### config.mk
export PLATFORM = asap7
export DESIGN_NAME = led_sequencer
export DESIGN_NICKNAME = d
export VERILOG_FILES = /design/src/rtl/led_sequencer.sv
export SDC_FILE = /design/constraint.sdc
export NUM_CORES = 1
export LEC_CHECK = 0
export ABC_CLOCK_PERIOD_IN_PS = 209
export BUFFER_PORTS_ARGS = -buffer_cell BUFx2_ASAP7_75t_R
export CAP_MARGIN = 20
export CORE_MARGIN = 1.2
export CORE_UTILIZATION = 55
export CORNER = BC
export CTS_BUF_LIST = BUFx8_ASAP7_75t_R BUFx16f_ASAP7_75t_R
export DETAILED_ROUTE_END_ITERATION = 7
export HOLD_SLACK_MARGIN = 5.0
export MAX_ROUTING_LAYER = M5
export PLACE_DENSITY = 0.89
export SYNTH_ARGS = -nofsm -noshare
export SYNTH_HDL_FRONTEND = slang
export SYNTH_SLANG_ARGS = --single-unit
### constraint.sdc
# times in ps, capacitances in fF
create_clock -name i_clk -period 209 [get_ports i_clk]
set_input_delay 41.8 -clock i_clk [delete_from_list [all_inputs] [get_ports i_clk]]
set_output_delay 41.8 -clock i_clk [all_outputs]
set_load 1 [all_outputs]
### src/rtl/led_sequencer.sv
// rtl/led_sequencer.sv - LED pattern scheduler: off, rotating red ring, breathing green PWM, all-on.
// Everything is held clear while the PLL is unlocked; i_mode is still tracked so the pattern starts clean.
module led_sequencer #(
  parameter int PRESCALE     = 390,
  parameter int PWM_BITS     = 8,
  parameter int STEP_PERIODS = 64,
  parameter int DUTY_STEP    = 8
) (
  input  logic       i_clk,
  input  logic       i_rst,
  input  logic       i_locked,
  input  logic [1:0] i_mode,
  output logic [4:0] o_led,
  output logic       o_step
);

  localparam int PW = $clog2(PRESCALE);
  localparam int SW = (STEP_PERIODS > 1) ? $clog2(STEP_PERIODS) : 1;
  localparam logic [PWM_BITS-1:0] MAX       = {PWM_BITS{1'b1}};
  localparam logic [PW-1:0]       PRE_LAST  = PW'(PRESCALE - 1);
  localparam logic [SW-1:0]       STEP_LAST = SW'(STEP_PERIODS - 1);
  localparam logic [PWM_BITS:0]   DSTEP     = (PWM_BITS + 1)'(DUTY_STEP);

  typedef enum logic [1:0] {MODE_OFF, MODE_ROTATE, MODE_BREATHE, MODE_ALL_ON} mode_e;
  typedef enum logic [1:0] {POS_T, POS_R, POS_B, POS_L} pos_e;

  logic [PW-1:0]       pre_q,  pre_d;
  logic [PWM_BITS-1:0] pwm_q,  pwm_d;
  logic [SW-1:0]       stp_q,  stp_d;
  mode_e               mode_q, mode_d;
  pos_e                pos_q,  pos_d;
  logic [PWM_BITS-1:0] duty_q, duty_d;
  logic                dir_q,  dir_d;   // 0 = rising, 1 = falling
  logic [4:0]          led_q,  led_d;
  logic                step_q, step_d;

  logic                tick, period_end, step, mode_chg;
  logic [PWM_BITS:0]   duty_up, duty_dn;
  logic [4:0]          led_pat;

  // State register
  always_ff @(posedge i_clk or posedge i_rst) begin
    if (i_rst) begin
      pre_q  <= '0;
      pwm_q  <= '0;
      stp_q  <= '0;
      mode_q <= MODE_OFF;
      pos_q  <= POS_T;
      duty_q <= '0;
      dir_q  <= 1'b0;
      led_q  <= '0;
      step_q <= 1'b0;
    end else begin
      pre_q  <= pre_d;
      pwm_q  <= pwm_d;
      stp_q  <= stp_d;
      mode_q <= mode_d;
      pos_q  <= pos_d;
      duty_q <= duty_d;
      dir_q  <= dir_d;
      led_q  <= led_d;
      step_q <= step_d;
    end
  end

  // Next state
  always_comb begin
    tick       = (pre_q == PRE_LAST);
    period_end = tick && (pwm_q == MAX);
    step       = period_end && (stp_q == STEP_LAST);
    mode_chg   = (i_mode != mode_q);

    pre_d  = tick ? '0 : pre_q + 1'b1;
    pwm_d  = tick ? pwm_q + 1'b1 : pwm_q;
    stp_d  = period_end ? ((stp_q == STEP_LAST) ? '0 : stp_q + 1'b1) : stp_q;
    mode_d = mode_e'(i_mode);
    pos_d  = pos_q;
    duty_d = duty_q;
    dir_d  = dir_q;
    step_d = step;
    led_d  = led_pat;

    // One extra bit: an underflow shows up in the MSB, an overshoot stays representable
    duty_up = {1'b0, duty_q} + DSTEP;
    duty_dn = {1'b0, duty_q} - DSTEP;

    if (mode_chg) begin
      pos_d  = POS_T;
      duty_d = '0;
      dir_d  = 1'b0;
    end else if (step) begin
      if (mode_q == MODE_ROTATE) begin
        pos_d = pos_e'(pos_q + 2'd1);
      end else if (mode_q == MODE_BREATHE) begin
        if (!dir_q) begin
          if (duty_up >= {1'b0, MAX}) begin
            duty_d = MAX;
            dir_d  = 1'b1;
          end else begin
            duty_d = duty_up[PWM_BITS-1:0];
          end
        end else begin
          if (duty_dn[PWM_BITS] || duty_dn == '0) begin
            duty_d = '0;
            dir_d  = 1'b0;
          end else begin
            duty_d = duty_dn[PWM_BITS-1:0];
          end
        end
      end
    end

    if (!i_locked) begin
      pre_d  = '0;
      pwm_d  = '0;
      stp_d  = '0;
      pos_d  = POS_T;
      duty_d = '0;
      dir_d  = 1'b0;
      led_d  = '0;
      step_d = 1'b0;
    end
  end

  // Output pattern from current state
  always_comb begin
    led_pat = '0;
    case (mode_q)
      MODE_ROTATE:  led_pat = 5'b00001 << pos_q;
      MODE_BREATHE: led_pat = {(pwm_q < duty_q), 4'b0000};
      MODE_ALL_ON:  led_pat = 5'b11111;
      default:      led_pat = '0;
    endcase
  end

  assign o_led  = led_q;
  assign o_step = step_q;

endmodule

==> results of run 1 <==
==> logic make-up after synthesis <==
family / Yosys count
other cells: 1
simple gates: 107
flops: 40
xor+xnor: 12
compound gates: 40
buf+inv: 31
==> final cells by class <==
cell class	instances	area [sq um]	area share, %
inverters	23	1.006	2.454
well taps	56	1.633	3.983
tie cells	40	1.750	4.267
clock buffers	5	0.8748	2.134
flip-flops and latches	40	15.16	36.98
repair buffers	47	4.010	9.780
multi-input cells	159	16.42	40.04
clock inverters	2	0.1458	0.3556
==> worst register-to-register path, stage by stage (launching register included) <==
cell	delay, ps
DFFASRHQNx1	50
OR4x2	39
OR2x6	22
OR5x1	32
BUFx6f	18
OR4x1	26
AOI21x1	9
==> sequential cells by signal (all words and copies together) (netlist names) <==
| name | flops |
|---|---|
| mode_q | 2 |
| pre_q | 9 |
| o_step | 1 |
| pwm_q | 8 |
| dir_q | 1 |
| o_led | 5 |
| pos_q | 2 |
| duty_q | 6 |
| stp_q | 6 |
==> power by group through the flow <==
stage,Combinational (mW),Clock [mW],Sequential (mW)
finish,0.0435,0.211,0.173
global route,0.0461,0.221,0.173
CTS,0.0431,0.211,0.173
detailed placement,0.0431,0,0.177
global placement,0.0426,0,0.177
floorplan,0.0297,0,0.178
==> metrics by stage <==
step	std cells	worst slack, ps	util, %	TNS [ps]	hold WS (ps)
floorplan	270	-2.689	-	-2.689	31.83
global placement	363	0.7832	68.18	0	44.95
detailed placement	363	-0.9383	68.18	-0.9383	45.11
CTS	370	0.8746	69.93	0	6.291
global route	372	-4.004	70.23	-6.476	5.258
finish	372	0.01556	70.23	0	6.155
==> what timing repair did <==
action | 4_1_cts | 5_1_grt
setup buffers | 1 | 1
cloned | 0 | 1
resized for setup | 0 | 1
endpoints found under the setup margin | 1 | 4
pin swaps | 3 | 5
==> cells in the final DEF (no fill, tap or decap) <==
cell type    netlist  routed
DFFASRHQNx1       40      40
TIEHIx1            1      40
BUFx3              0      35
INVx1             23      23
AND3x1            23      23
NAND2x1           19      19
OR3x1             20      19
OR2x2             13      13
OR4x1             12      11
OAI21x1           11      11
BUFx2              7      11
AO21x1            10      10
XOR2x2             9       9
OA211x2            9       9
AND2x2             8       8
BUFx8              0       5
OR4x2              2       3
AOI21x1            3       3
XNOR2x2            3       3
NAND3x1            2       2
NOR2x1             2       2
OA21x2             2       2
AND4x1             2       2
OR2x6              1       1
OR5x1              1       1
AND5x1             1       1
OR3x2              0       1
NOR3x1             1       1
AOI211x1           1       1
AO22x1             1       1
AO221x1            1       1
OA22x2             1       1
AO32x1             1       1
INVx4              0       1
INVx2              0       1
BUFx6f             1       1
==> metal layers <==
layer / vias up / track usage, % / share of wire, %
M1: 929 / - / -
M2: 1340 / 16.07 / 35
M3: 144 / 16.80 / 55
M4: 22 / 1.803 / 8.0
M5: 0 / 1.624 / 1.8
M6: 0 / - / 0
M7: - / - / 0
==> path summary, 6_finish.rpt <==
check / startpoint / endpoint
setup / recovery: pwm_q[3] / duty_q[5]
hold / removal: i_mode[0] / mode_q[0]
setup reg to reg: pwm_q[3] / duty_q[5]
hold reg to reg: stp_q[1] / stp_q[1]
max in group asynchronous: i_rst / pre_q[4]
min in group asynchronous: i_rst / duty_q[6]
==> out/results.ini, run 1 <==
[route]
via_per_inst = 6.546
drt_iter0_markers = 100
routed_wl_um = 603
firstDrtPassIters = 4
drc_errors = 0
wl_m3_um = 330
wl_m2_um = 212
wl_per_cell_um = 1.621
num_vias = 2435
drtAntennaViolNets = 0
route.m4.wl_um = 48

[timing]
final_max_slew_viol_count = 0
fin_crit_sh_pct = 99.99
relSlewSlack_pct = 69.16
hold_viol = 0
finalSetupViolCount = 0
fin_worst_skew_ps = 2.285
period_needed_ps = 209.0
rsz0062_at_grt = true
worst_pin_slew_ps = 98.68
fmax_mhz = 4785

[synth]
async_flop_share_pct = 100.0
synth_top_cell_area_share_pct = 45.59
synth_comb_area_leader = simple AND/OR/NAND/NOR gates
ys.flop_type = DFFASRHQNx1
netlist_instances = 231
yosysMostFrequentCell = DFFASRHQNx1
yosys.area_share.xor_xnor_pct = 5.787
synthTopCellsByCount = 40 x DFFASRHQNx1, 23 x AND3x1, 23 x INVx1, 20 x OR3x1, 19 x NAND2x1
yosysSeqAreaShare_pct = 45.59
syn_area_sq_um = 33.26
ys_warn_count = 1
synth_area_leaders = DFFASRHQNx1 46%, AND3x1 6.0%, OR3x1 5.3%
synth_compound_area_share_pct = 13.46
avgSynthCellArea_sq_um = 0.1440
yosysUniqueCellTypes = 31
synth_seq_cells = 40
yosys.area_share.simple_pct = 30.03
synth_top_area_cell = DFFASRHQNx1
synthAdderAreaFrac_pct = 0

[critical_path]
cp_top_family = simple AND/OR/NAND/NOR gates
crit_path_max_incr_delay_ps = 50
start_kind = flip-flop
worstPathRequired_ps = 232
arrival_ps = 232
path_cells = OR4x2 > OR2x6 > OR5x1 > BUFx6f > OR4x1 > AOI21x1
critPathMaxFanout = 5
crit_cells = 6
regToRegSetupSlack_ps = 0.02
critPathKind = flip-flop to flip-flop
reg2reg_depth = 6
cp_slowest_cell = DFFASRHQNx1
cp.buffers_inverters = 1
cp-end-kind = flip-flop

[clock_tree]
clkSinkCount = 40
clkTransAtPathRegs_ps = 12
cts_tree = built
cts_hold_buf = 0
root_buffer = BUFx8
clock_latency_ps = 37
cts_buffers = 5
clock_path_buffers = 2
cts_max_level = 2

[power]
irDropWorstVdd_mv = 2.952
p_seq_share_pct = 40.5
total_power_mw = 0.4271
power.density_nw_per_um2 = 10420
clkPwrFrac_pct = 49.3
p_sw_mw = 0.1280
internal_power_mw = 0.2991
netSwitchingFraction_pct = 29.97
combinationalPowerShare_pct = 10.2
p_leak_nw = 23.35

[worst_hold_path]
hp-class = input pin to flip-flop
worstHoldPathCells = 1

[place]
portBuffers = 10
place_area_sq_um = 39.80
routabilityCongestion = 0.6446
dp_hpwl_um = 442.2

[die]
start_util_pct = 56.97
pin_count = 11
die-area_sq_um = 103.6
die_y_um = 10.18
core_sq_um = 58.38
die_w_um = 10.18
row_count = 28

[run_status]
status = completed

[cells_and_area]
nets = 321
fillers = 292
fin_area_sq_um = 41.00
antenna_cells = 0
layout-drive-gt1-share_pct = 32.91
area_growth_pct = 23.28

[job]
cap_viol_max_count = 0

[global_route]
grt_pass1_wl_um = 1008
grt_pass1_vias = 2316
grt_util_all_layers_pct = 9.815
overflow = 0
grt_max_degree = 41

No activity file was read; power rests on OpenSTA's default activity.
==> run 2, diff against run 1 <==
--- a/config.mk
+++ b/config.mk
@@ -13,9 +13,10 @@
 export CORNER = BC
 export CTS_BUF_LIST = BUFx8_ASAP7_75t_R BUFx16f_ASAP7_75t_R
 export DETAILED_ROUTE_END_ITERATION = 7
-export HOLD_SLACK_MARGIN = 5.0
+export HOLD_SLACK_MARGIN = 10.0
 export MAX_ROUTING_LAYER = M5
 export PLACE_DENSITY = 0.89
 export SYNTH_ARGS = -nofsm -noshare
 export SYNTH_HDL_FRONTEND = slang
 export SYNTH_SLANG_ARGS = --single-unit
+export TNS_END_PERCENT = 20
==> run 2 against run 1 <==
- first-iteration DRC count decreased by 42%
- flip-flop and latch count unchanged
- cell count decreased by 0.81%
- utilization decreased by 0.42 points
- critical path type unchanged
- largest power group unchanged
- highest routed layer unchanged
==> out/results.ini, run 2 (same netlist as run 1, synthesis figures left out) <==
[timing]
finalSetupViolCount = 0
worst_pin_slew_ps = 98.47
final_max_slew_viol_count = 0
fin_crit_sh_pct = 99.13
hold_viol = 0
relSlewSlack_pct = 69.23
fmax_mhz = 4827
fin_ws_ps = 1.816
fin_worst_skew_ps = 2.574
rsz0062_at_grt = true
period_needed_ps = 207.2

[die]
pin_count = 11
die_w_um = 10.18
die_y_um = 10.18
start_util_pct = 56.97
core_sq_um = 58.38
die-area_sq_um = 103.6
row_count = 28

[place]
place_area_sq_um = 39.37
dp_hpwl_um = 441.8
portBuffers = 10
routabilityCongestion = 0.6289
dp_slack_ps = -5.620

[cells_and_area]
area_growth_pct = 22.53
fillers = 286
layout-drive-gt1-share_pct = 32.27
mostFrequentLayoutCells = 40 x DFFASRHQNx1, 40 x TIEHIx1, 30 x BUFx3, 23 x INVx1, 23 x AND3x1
regMostFlops = pre_q
reg_top3 = pre_q: 9 flops, pwm_q: 8 flops
utilization_pct = 69.81
antenna_cells = 0
nets = 317
largest_reg_flops = 9
fin_area_sq_um = 40.75

[clock_tree]
cts_buffers = 5
clock_latency_ps = 37
clkTransAtPathRegs_ps = 13
cts_tree = built
root_buffer = BUFx8
clock_path_buffers = 2
cts_max_level = 2
clkSinkCount = 40

[critical_path]
critPathMaxFanout = 8
start_kind = flip-flop
critPathKind = flip-flop to flip-flop
worstPathRequired_ps = 231
cp_slowest_cell = OR5x2
cp-end-kind = flip-flop
crit_path_max_incr_delay_ps = 52
path_cells = OR2x2 > OR4x2 > OR5x2 > OR4x1 > AOI21x1
arrival_ps = 229

[global_route]
grt_util_all_layers_pct = 10.18
grt_pass1_wl_um = 1033
grt_pass1_vias = 2401
overflow = 0
grt_max_degree = 41

[power]
power.density_nw_per_um2 = 10910
p_leak_nw = 22.64
irDropWorstVdd_mv = 3.327

[route]
drc_errors = 0
num_vias = 2390
routed_wl_um = 594
via_per_inst = 6.477
wl_per_cell_um = 1.610
firstDrtPassIters = 4
drtAntennaViolNets = 0
drt_iter0_markers = 58

[job]
cap_viol_max_count = 0

[worst_hold_path]
hp-class = input pin to flip-flop

[run_status]
status = completed

run 2: layout make-up:
cell class / count / area [sq um] / area share [%]
clock buffer: 5 / 0.8748 / 2.147
clock inverter: 3 / 0.2624 / 0.6440
inverter: 23 / 1.006 / 2.469
multi-input combinational: 159 / 16.42 / 40.29
sequential: 40 / 15.16 / 37.21
tap: 56 / 1.633 / 4.007
tie: 40 / 1.750 / 4.293
timing repair buffer: 43 / 3.645 / 8.945
run 2: power by group:
| group | switching [mW] | internal (mW) | total [mW] |
|---|---|---|---|
| Clock | 0.109 | 0.118 | 0.227 |
| Sequential | 0.00315 | 0.170 | 0.173 |
| Combinational | 0.0276 | 0.0166 | 0.0442 |
run 2: repair_timing:
action | in CTS | in global routing
hold buffers | 2 | 0
gates resized for setup | 1 | 0
endpoints found under the hold margin | 2 | 0
setup endpoints to repair | 4 | 3
setup buffers | 1 | 0
cloned | 0 | 0
pin swaps | 0 | 1
run 2: worst paths after layout:
check / start / end / slack (ps) / cells after the start
max in group asynchronous: i_rst / dir_q / 151 / 3
max: pre_q[8] / duty_q[5] / 2 / 5
min reg2reg: stp_q[5] / stp_q[5] / 49 / 2
min: i_mode[1] / mode_q[1] / 17 / 2
max reg2reg: pre_q[8] / duty_q[5] / 2 / 5
min in group asynchronous: i_rst / o_led[1] / 28 / 3
run 2: layer usage:
| layer | vias up | GRT usage (%) | wire length (um) |
|---|---|---|---|
| M1 | 922 | - | - |
| M2 | 1297 | 16.92 | 211 |
| M3 | 155 | 16.89 | 316 |
| M4 | 16 | 2.123 | 56 |
| M5 | 0 | 1.873 | 11 |
| M6 | 0 | - | 0 |
| M7 | - | - | 0 |
run 2: critical path: cells and delay by family, from the launching register on:
kind               cells  cell delay (ps)
DFF                    1               44
AOI/OAI and AO/OA      1                9
and+or+nand+nor        4              137
run 2: stage by stage:
stage / power (mW) / instances / setup TNS (ps) / hold WS, ps
global route: 0.4585 / 369 / -4.842 / 16.49
detailed placement: 0.2204 / 358 / -7.661 / 45.07
CTS: 0.4455 / 369 / 0 / 16.91
floorplan: 0.2081 / 270 / -4.323 / 31.83
global placement: 0.2193 / 358 / -2.562 / 44.85
finish: 0.4445 / 369 / 0 / 17.50
==> run 3, diff against run 2 <==
--- a/config.mk
+++ b/config.mk
@@ -5,6 +5,7 @@
 export SDC_FILE = /design/constraint.sdc
 export NUM_CORES = 1
 export LEC_CHECK = 0
+export ABC_AREA = 1
 export ABC_CLOCK_PERIOD_IN_PS = 209
 export BUFFER_PORTS_ARGS = -buffer_cell BUFx2_ASAP7_75t_R
 export CAP_MARGIN = 20
==> run 3 against run 2 <==
- clock power is 3% lower
- clock skew is 0.23 ps lower
- hold slack worse by 0.053 ps
- non-clock buffer count is 11 lower
- largest power group unchanged
==> out/results.ini, run 3 <==
[synth]
synthTopCellsByCount = 45 x INVx1, 40 x DFFASRHQNx1, 31 x NAND2x1, 24 x NOR2x1
netlist_instances = 265
yosysSeqAreaShare_pct = 41.47
avgSynthCellArea_sq_um = 0.1380
synth_top_cell_area_share_pct = 41.47
yosysMostFrequentCell = INVx1
ys_warn_count = 1
synth_top_area_cell = DFFASRHQNx1
synth_area_leaders = DFFASRHQNx1 41%, NAND2x1 7.4%, OAI21x1 6.1%
yosysUniqueCellTypes = 34
synth_seq_cells = 40
syn_area_sq_um = 36.57
async_flop_share_pct = 100.0
ys.flop_type = DFFASRHQNx1

[critical_path]
reg2reg_depth = 10
start_kind = flip-flop
r2r-end = duty_q[1]
arrival_ps = 225
regToRegSetupSlack_ps = 6
cp-end-kind = flip-flop
critPathMaxFanout = 9
worstPathRequired_ps = 232
critPathKind = flip-flop to flip-flop
worstReg2RegStart = pre_q[4]

[timing]
final_max_slew_viol_count = 0
fin_worst_skew_ps = 2.342
fmax_mhz = 4934
fin_ws_ps = 6.310
worst_pin_slew_ps = 94.59
finalSetupViolCount = 0
period_needed_ps = 202.7
relSlewSlack_pct = 70.44
rsz0062_at_grt = true
hold_viol = 0
fin_crit_sh_pct = 96.98
setup_tns_ps = 0

[cells_and_area]
antenna_cells = 0
nets = 342
utilization_pct = 67.95
final_common_cell = INVx1
mostFrequentLayoutCells = 44 x INVx1, 40 x DFFASRHQNx1, 40 x TIEHIx1, 31 x NAND2x1, 24 x NOR2x1
layout-drive-gt1-share_pct = 25.74
largest_reg_flops = 9
fin_area_sq_um = 43.10
reg_top3 = pre_q: 9 flops, pwm_q: 8 flops
regMostFlops = pre_q
area_growth_pct = 17.86

[power]
irDropWorstVdd_mv = 3.237
power.density_nw_per_um2 = 10980
total_power_mw = 0.4734
p_leak_nw = 21.79

[place]
routabilityCongestion = 0.5957
portBuffers = 10
dp_hpwl_um = 463.2
dp_slack_ps = 8.210
place_area_sq_um = 41.76

[route]
wl_per_cell_um = 1.505
drtAntennaViolNets = 0
drt_iter0_markers = 45
via_per_inst = 6.177
routed_wl_um = 596
drc_errors = 0
num_vias = 2446
firstDrtPassIters = 4

[global_route]
grt_util_all_layers_pct = 9.117
grt_pass1_wl_um = 1020
grt_max_degree = 41
grt_pass1_vias = 2324
overflow = 0

[die]
pin_count = 11
start_util_pct = 57.66
die_y_um = 10.55
die_w_um = 10.55
core_sq_um = 63.42
row_count = 29
die-area_sq_um = 111.4

[worst_hold_path]
worstHoldPathCells = 2
worstHoldStart = i_mode[0]
hp-class = input pin to flip-flop
holdPathEnd = mode_q[0]

[clock_tree]
cts_buffers = 5
clock_path_buffers = 2
cts_tree = built
clock_latency_ps = 37
cts_max_level = 2
clkSinkCount = 40
clkTransAtPathRegs_ps = 13
root_buffer = BUFx8

[run_status]
status = completed

[job]
cap_viol_max_count = 0

[run 3: cell types whose count changed in the layout (fill, tap and decap cells not counted), sizes merged, moves of 4 or more]
cell,previous run,this run
OR4,14,2
INV,26,49
OA211,9,3
OR3,20,3
BUF,48,37
OA21,2,8
OAI21,11,19
NOR3,1,5
NAND2,19,39
NOR2,2,28
OR2,14,3
[run 3: per-stage QoR]
step / instances / hold slack, ps
floorplan: 304 / 31.83
global placement: 385 / 39.16
detailed placement: 385 / 39.53
CTS: 395 / 17.36
global route: 396 / 16.62
finish: 396 / 17.44
[run 3: cells by family (layout without fill, tap and decap cells)]
| family | Yosys count | after routing | share of synthesized area, % |
|---|---|---|---|
| AO/OA/AOI/OAI | 50 | 50 | 15.79 |
| XOR/XNOR | 7 | 7 | 3.070 |
| buffers and inverters | 52 | 86 | 7.177 |
| flip-flops | 40 | 40 | 41.47 |
| other | 1 | 40 | 0.1196 |
| AND/OR/NAND/NOR | 115 | 115 | 32.38 |
[run 3: final cells by class]
class	instances	area [sq um]
clock buffers	5	0.8748
clock inverters	3	0.2187
fillers	301	20.32
inverters	46	2.041
multi-input cells	172	18.74
flip-flops and latches	40	15.16
well taps	58	1.691
tie cells	40	1.750
repair buffers	32	2.624
[run 3: worst max-delay path by stage]
stage                 to  cells past startpoint     start
2_1_floorplan      dir_q                     10  pre_q[3]
3_3_place_gp   duty_q[1]                     10  pre_q[4]
3_5_place_dp   duty_q[1]                     10  pre_q[4]
4_1_cts        duty_q[1]                     10  pre_q[4]
5_1_grt        duty_q[1]                     10  pre_q[4]
6_report       duty_q[1]                     10  pre_q[4]
[run 3: layer usage]
metal  routed length [um]  GRT usage (%)  share of wire (%)
M2                    212          14.64                 36
M3                    327          15.29                 55
M4                     41          1.888                6.9
M5                     14          2.033                2.3
M6                      0              -                  0
M7                      0              -                  0
[run 3: repair_timing]
action / 4_1_cts / 5_1_grt
hold endpoints to repair: 2 / 0
setup buffers: 0 / 1
setup endpoints to repair: 0 / 7
gates resized for setup: 0 / 1
hold buffers: 2 / 0
[run 3: power breakdown]
| group | switching [mW] | total (mW) | internal, mW |
|---|---|---|---|
| Combinational | 0.0485 | 0.0758 | 0.0273 |
| Sequential | 0.00472 | 0.177 | 0.172 |
| Clock | 0.105 | 0.221 | 0.115 |
| Total | 0.159 | 0.473 | 0.315 |
[run 3: critical path: stages, from the launching register on]
cell and delay (ps):
DFFASRHQNx1 52, NAND2x2 16, NOR2x2 13, NAND2x2 10
NOR2x2 17, NAND2x2 13, OAI21x1 11, OAI21x1 13
BUFx3 24, OAI21x1 10, NAND2x1 8
